## config.mk

```make
export PLATFORM = ihp-sg13g2
export DESIGN_NAME = fetch_req_sched
export DESIGN_NICKNAME = d
export VERILOG_FILES = /design/src/rtl/fetch_req_sched_pkg.sv /design/src/rtl/fetch_npc_sel.sv /design/src/rtl/fetch_req_sched.sv
export SDC_FILE = /design/constraint.sdc
export NUM_CORES = 1
export LEC_CHECK = 0
export BUFFER_PORTS_ARGS = -buffer_cell sg13g2_buf_1
export CAP_MARGIN = 0
export CORE_UTILIZATION = 44
export DETAILED_ROUTE_END_ITERATION = 7
export GPL_TIMING_DRIVEN = 0
export PLACE_DENSITY_LB_ADDON = 0.25
export SKIP_CTS_REPAIR_TIMING = 1
export SYNTH_ARGS = -nofsm -noshare
export SYNTH_HDL_FRONTEND = slang
export SYNTH_SLANG_ARGS = --single-unit
```

## constraint.sdc

```tcl
create_clock -name clk -period 1.2 [get_ports clk]
set_input_delay 0 -clock clk [delete_from_list [all_inputs] [get_ports clk]]
set_output_delay 0 -clock clk [all_outputs]
set_load 0.01 [all_outputs]
```

## src/rtl/fetch_req_sched_pkg.sv

```systemverilog
// Shared constants, state/priority encodings and helpers for the IF-stage fetch-request scheduler.
package fetch_req_sched_pkg;

    localparam logic [31:0] RESET_PC_DEF      = 32'hBFC0_0000;
    localparam int unsigned FETCH_BLOCK_BYTES = 16;
    localparam int unsigned INFL_W            = 2;

    typedef enum logic [1:0] {
        ST_IDLE  = 2'd0,
        ST_REQ   = 2'd1,
        ST_STALL = 2'd2
    } fetch_state_e;

    // Next-PC sources, listed from highest to lowest priority
    typedef enum logic [2:0] {
        SRC_CP0  = 3'd0,
        SRC_SBA  = 3'd1,
        SRC_BSC  = 3'd2,
        SRC_BTB  = 3'd3,
        SRC_SEQ  = 3'd4,
        SRC_HOLD = 3'd5
    } npc_src_e;

    function automatic logic [3:0] inst_enable(input logic [1:0] word_ofs);
        return 4'b1111 << word_ofs;
    endfunction

endpackage

```

## src/rtl/fetch_npc_sel.sv

```systemverilog
// Next fetch-PC selection: fixed-priority redirect mux plus sequential fetch-block adder.
module fetch_npc_sel
    import fetch_req_sched_pkg::*;
(
    input  logic [31:0] i_pc,
    input  logic        i_exc,
    input  logic [31:0] i_exc_dest,
    input  logic        i_sba,
    input  logic [31:0] i_sba_dest,
    input  logic        i_bsc,
    input  logic [31:0] i_bsc_dest,
    input  logic        i_btb_take,
    input  logic [31:0] i_btb_dest,
    input  logic        i_handshake,
    output logic [31:0] o_npc_c,
    output logic        o_redirect_c,
    output logic        o_update_c
);

    npc_src_e    w_src;
    logic [31:0] w_seq;

    // Sequential target is the next aligned fetch block; wraps naturally at 2^32
    assign w_seq = (i_pc & ~32'(FETCH_BLOCK_BYTES - 1)) + 32'(FETCH_BLOCK_BYTES);

    always_comb begin
        w_src = SRC_HOLD;
        if (i_exc)                         w_src = SRC_CP0;
        else if (i_sba)                    w_src = SRC_SBA;
        else if (i_bsc)                    w_src = SRC_BSC;
        else if (i_handshake && i_btb_take) w_src = SRC_BTB;
        else if (i_handshake)              w_src = SRC_SEQ;
    end

    always_comb begin
        o_npc_c = i_pc;
        case (w_src)
            SRC_CP0: o_npc_c = i_exc_dest;
            SRC_SBA: o_npc_c = i_sba_dest;
            SRC_BSC: o_npc_c = i_bsc_dest;
            SRC_BTB: o_npc_c = i_btb_dest;
            SRC_SEQ: o_npc_c = w_seq;
            default: o_npc_c = i_pc;
        endcase
    end

    assign o_redirect_c = i_exc | i_sba | i_bsc;
    assign o_update_c   = (w_src != SRC_HOLD);

endmodule

```

## src/rtl/fetch_req_sched.sv

```systemverilog
// IF-stage fetch-request scheduler: owns the fetch PC, the I-cache request handshake,
// in-flight limiting and stale-response discard tracking after redirects.
module fetch_req_sched
    import fetch_req_sched_pkg::*;
#(
    parameter logic [31:0] RESET_PC     = RESET_PC_DEF,
    parameter int unsigned MAX_INFLIGHT = 2
)(
    input  logic        clk,
    input  logic        rst,
    input  logic        CP0_excOccur_w_i,
    input  logic [31:0] CP0_excDest_i,
    input  logic        SBA_flush_w_i,
    input  logic [31:0] SBA_flushDest_i,
    input  logic        BSC_needCancel_w_i,
    input  logic [31:0] BSC_dest_i,
    input  logic        BTB_validTake_i,
    input  logic [31:0] BTB_validDest_i,
    input  logic        inst_index_ok_i,
    input  logic        inst_data_ok_i,
    input  logic        FCT_valid_i,
    input  logic        SCT_allowin_w_i,
    output logic        inst_req_o,
    output logic [31:0] PCR_VAddr_o,
    output logic [3:0]  PCR_instEnable_o,
    output logic        FRS_cancel_o,
    output logic        FRS_drop_o,
    output logic [1:0]  FRS_inflight_o
);

    fetch_state_e      r_state;
    logic [31:0]       r_pc;
    logic [3:0]        r_en;
    logic [INFL_W-1:0] r_inflight;
    logic [INFL_W-1:0] r_discard;

    logic              w_can_issue;
    logic              w_hs;
    logic              w_redirect;
    logic              w_update;
    logic [31:0]       w_npc;
    logic [INFL_W-1:0] w_infl_next;
    logic [INFL_W-1:0] w_disc_next;

    // A response arriving while at the limit does not free a slot until next cycle
    assign w_can_issue = (r_inflight < INFL_W'(MAX_INFLIGHT)) && (!FCT_valid_i || SCT_allowin_w_i);
    assign inst_req_o  = (r_state != ST_IDLE) && w_can_issue;
    assign w_hs        = inst_req_o && inst_index_ok_i;

    fetch_npc_sel u_npc_sel (
        .i_pc         (r_pc),
        .i_exc        (CP0_excOccur_w_i),
        .i_exc_dest   (CP0_excDest_i),
        .i_sba        (SBA_flush_w_i),
        .i_sba_dest   (SBA_flushDest_i),
        .i_bsc        (BSC_needCancel_w_i),
        .i_bsc_dest   (BSC_dest_i),
        .i_btb_take   (BTB_validTake_i),
        .i_btb_dest   (BTB_validDest_i),
        .i_handshake  (w_hs),
        .o_npc_c      (w_npc),
        .o_redirect_c (w_redirect),
        .o_update_c   (w_update)
    );

    // In-flight count saturates at zero on a spurious response
    always_comb begin
        w_infl_next = r_inflight;
        if (w_hs && !inst_data_ok_i)
            w_infl_next = r_inflight + INFL_W'(1);
        else if (!w_hs && inst_data_ok_i && (r_inflight != '0))
            w_infl_next = r_inflight - INFL_W'(1);
    end

    // On redirect every access still owed by the cache, including one accepted now, is stale
    always_comb begin
        w_disc_next = r_discard;
        if (w_redirect)
            w_disc_next = w_infl_next;
        else if (inst_data_ok_i && (r_discard != '0))
            w_disc_next = r_discard - INFL_W'(1);
    end

    always_ff @(posedge clk or negedge rst) begin
        if (!rst) begin
            r_state    <= ST_IDLE;
            r_pc       <= RESET_PC;
            r_en       <= inst_enable(RESET_PC[3:2]);
            r_inflight <= '0;
            r_discard  <= '0;
        end else begin
            if (w_update) begin
                r_pc <= w_npc;
                r_en <= inst_enable(w_npc[3:2]);
            end
            r_inflight <= w_infl_next;
            r_discard  <= w_disc_next;
            if (w_redirect) begin
                r_state <= ST_REQ;
            end else begin
                case (r_state)
                    ST_IDLE:  r_state <= ST_REQ;
                    ST_REQ:   if (!w_can_issue) r_state <= ST_STALL;
                    ST_STALL: if (w_can_issue)  r_state <= ST_REQ;
                    default:  r_state <= ST_IDLE;
                endcase
            end
        end
    end

    assign PCR_VAddr_o      = r_pc;
    assign PCR_instEnable_o = r_en;
    assign FRS_inflight_o   = r_inflight;
    assign FRS_cancel_o     = w_hs && w_redirect;
    assign FRS_drop_o       = inst_data_ok_i && (r_discard != '0);

endmodule

```

==> results.py <==
metrics = {
    "final_layout": {
        "final_nets": 847,
        "area_growth_pct": 55.5,
        "antenna_cells": 0,
        "drive_above_1_share_pct": 15.0,
    },
    "floorplanning": {
        "floorplan.die.height_microns": 148,
        "io_pins": 179,
        "die_area_sq_um": 22000,
        "tapcell.inserted": 0,
        "floorplan.rows": 29,
        "die_boundary_width_microns": 148,
        "start_util_pct": 45.8,
        "core_area_sq_um": 12400,
    },
    "synthesis": {
        "synth_fp_nets": 558,
        "postSynth.topFlopCell": "sg13g2_dfrbpq_1",
        "synth.yosys.seq_area_share_pct": 35.5,
        "yosys_warnings": 1,
        "synthesis.area_sq_um": 5670,
        "ys_ff_latch": 41,
        "netlist-cell-type-count": 32,
        "synth.avg_cell_area_sq_um": 13.5,
        "syn_inst": 420,
    },
    "clock_network": {
        "cts_root_buffer": "sg13g2_buf_4",
        "clk_path_buf_depth": 2,
        "tritoncts": "built",
        "clock_sink_count": 41,
        "cts_max_level": 3,
        "numCtsBuffers": 9,
        "clock_latency_late_sink_ns": 0.24,
        "clkTransAtPathRegs_ns": 0.05,
    },
    "setup_path": {
        "critical_path.max_stage_delay_ns": 0.25,
        "critical_path_peak_fanout": 8,
        "timing.critical_path.cells": "and4_2, nand4_1, buf_2, buf_8, buf_1, nor3_2, o21ai_1, a221oi_1",
        "path_buf_inv": 3,
        "rr_worst_depth": 8,
        "timing.critical_path.from_type": "flop",
        "timing_worst_setup_path_type": "flop to flop",
        "path_delay_family": "simple AND/OR/NAND/NOR gates",
        "timing.critical_path.slowest_stage_cell": "sg13g2_and4_2",
        "cp.required_ns": 1.29,
        "critical_path_cell_count": 8,
        "worst_setup_path_end_kind": "flop",
        "worst_ep_arrival_time_ns": 1.52,
    },
    "drt": {
        "wl_metal3_microns": 9090,
        "detail_route.drc_violations": 0,
        "finalWirelength_microns": 23600,
        "drt_pass1_iterations": 5,
        "drtIter0Drc": 803,
        "wl_metal2_microns": 11300,
        "ant_nets": 0,
        "total_metal4_wirelength_after_detailed_routing_microns": 3160,
        "average_wire_length_per_cell_after_detail_routing_microns": 33.0,
        "routed_via_density": 6.84,
        "routed-via-count": 4886,
    },
    "worst_hold_path": {
        "worstHoldPathCells": 3,
        "worst_hold_path_type": "primary input to flop",
    },
    "timing": {
        "finalSetupViolCount": 32,
        "post-route-period-util_pct": 119,
        "period_needed_ns": 1.43,
        "final_skew_ns": 0.0164,
        "worst_slack_ns": -0.231,
        "timing.final.hold_violations": 2,
        "timing.hold.ws_ns": -0.00897,
        "final_max_slew_viol_count": 0,
        "fmaxAchievable_mhz": 699,
        "timing_worst_slew_pin_value_ns": 0.328,
        "setup_repair_after_global_routing_missed_its_margin": "true",
        "fin_tns_setup_ns": -3.59,
        "worst_slew_margin_rel_pct": 86.9,
        "drv_fanout": 0,
    },
    "global_routing": {
        "grt_pass1_vias": 4147,
        "grt_usage_pct": 12.4,
        "first_pass_grt_wire_length_microns": 29900,
        "grt-ovfl-total": 0,
        "grt_max_degree": 9,
        "antenna_found_initial": 0,
    },
    "run_status": {
        "violated_checks": "hold timing, setup timing",
        "status": "finished, violations left",
    },
    "placed_design": {
        "weighted_congestion_at_the_end_of_routability_driven_global_placement": 0.576,
        "port-buffer-count": 176,
        "dp_hpwl_microns": 17300,
    },
    "pwr": {
        "design_power_total_w": 0.00385,
        "vdd.ir_drop.worst_v": 0.00824,
        "power_density_nw_per_um2": 437,
        "total_leakage_power_nw": 295,
    },
    "run": {
        "max_cap_viol_count": 0,
    },
}
placed cells by master, fill, tap and decap left out, types with 4 or more instances in the layout:
cell type and n:
sg13g2_a21oi_1 17, sg13g2_a21oi_2 4, sg13g2_a221oi_1 24, sg13g2_a22oi_1 45
sg13g2_and2_1 7, sg13g2_buf_1 244, sg13g2_buf_16 6, sg13g2_buf_2 20
sg13g2_buf_4 16, sg13g2_buf_8 22, sg13g2_dfrbpq_1 32, sg13g2_dfrbpq_2 9
sg13g2_dlygate4sd3_1 17, sg13g2_inv_1 34, sg13g2_nand2_1 21, sg13g2_nand3_1 18
sg13g2_nand3b_1 4, sg13g2_nand4_1 11, sg13g2_nor2_1 36, sg13g2_nor2_2 7
sg13g2_nor2b_1 4, sg13g2_nor3_1 7, sg13g2_nor3_2 10, sg13g2_nor4_1 7
sg13g2_nor4_2 8, sg13g2_o21ai_1 41, sg13g2_or2_1 9, sg13g2_or3_1 6
sg13g2_or4_1 6, sg13g2_xnor2_1 4
synth_stat cells, types with 9 or more instances:
library cell / instances / area [sq um]
sg13g2_a21oi_1: 21 / 191
sg13g2_nor3_1: 15 / 136
sg13g2_nand4_1: 11 / 120
sg13g2_o21ai_1: 41 / 372
sg13g2_nor2_1: 41 / 298
sg13g2_nand3_1: 18 / 163
sg13g2_a22oi_1: 45 / 488
sg13g2_buf_2: 16 / 145
sg13g2_or2_1: 9 / 81.6
sg13g2_a221oi_1: 24 / 348
sg13g2_dfrbpq_1: 41 / 2010
sg13g2_inv_1: 27 / 147
sg13g2_buf_1: 20 / 145
sg13g2_nand2_1: 23 / 167
sg13g2_nor4_1: 12 / 131
power by group:
group,internal [W],switching [W]
registers,0.00204,0.000124
logic,0.000474,0.000550
clock network,0.000294,0.000368
kinds of logic (layout without fill, tap and decap cells):
logic type / Yosys count / in the layout / share of synthesized area [%]
buf+inv: 65 / 359 / 8.39
simple gates: 175 / 175 / 29.6
flops: 41 / 41 / 35.5
compound gates: 134 / 134 / 25.4
other cells: 1 / 1 / 0.128
xor+xnor: 4 / 4 / 1.02
stage by stage:
stage | setup slack (ns) | hold WS [ns] | utilization [%] | instances | instance area, sq um
4_1_cts | -0.397 | -0.0484 | 59.5 | 646 | 7360
3_3_place_gp | -0.247 | 0.193 | 56.2 | 596 | 6940
5_1_grt | -0.293 | -0.00687 | 71.3 | 714 | 8810
2_1_floorplan | -0.00413 | 0.0689 | - | 420 | 5670
6_report | -0.231 | -0.00897 | 71.3 | 714 | 8810
3_5_place_dp | -0.592 | 0.196 | 58.2 | 630 | 7190
flip-flops by register name, indices dropped and copies added (netlist names):
signal / count
FRS_inflight_o: 2
r_discard: 2
PCR_instEnable_o: 3
r_state: 2
PCR_VAddr_o: 32
worst reg2reg max path: cells and delay by family, from the launching register on:
family,cells,stage delay [ns]
buf+inv,3,0.30
flops,1,0.24
compound gates,2,0.24
simple gates,3,0.51
worst paths after layout:
path                                     start                  end  slack [ns]
max                             PCR_VAddr_o[6]      PCR_VAddr_o[22]       -0.23
min                        BTB_validDest_i[17]      PCR_VAddr_o[17]      -0.009
max reg2reg                     PCR_VAddr_o[6]      PCR_VAddr_o[22]       -0.23
min reg2reg                PCR_instEnable_o[2]  PCR_instEnable_o[2]        0.30
max in group asynchronous                  rst      PCR_VAddr_o[14]        0.51
min in group asynchronous                  rst      PCR_VAddr_o[31]        0.15
final cells by class:
| class | count | area (sq um) |
|---|---|---|
| Tie cell | 1 | 7.26 |
| Clock buffer | 9 | 131 |
| Timing Repair Buffer | 280 | 2640 |
| Sequential cell | 41 | 2020 |
| Inverter | 27 | 147 |
| Buffer | 36 | 481 |
| Multi-Input combinational cell | 313 | 3340 |
| Clock inverter | 7 | 38.1 |
| Fill cell | 571 | 3550 |
routing by layer:
metal   part of all wire [%]  track usage, %  up-vias
Metal5                  0.17               0        -
Metal1                     -               -     2178
Metal3                    39            18.4      471
Metal2                    48            32.1     2229
Metal4                    13           0.669        8
(Power assumes the default switching activity.)
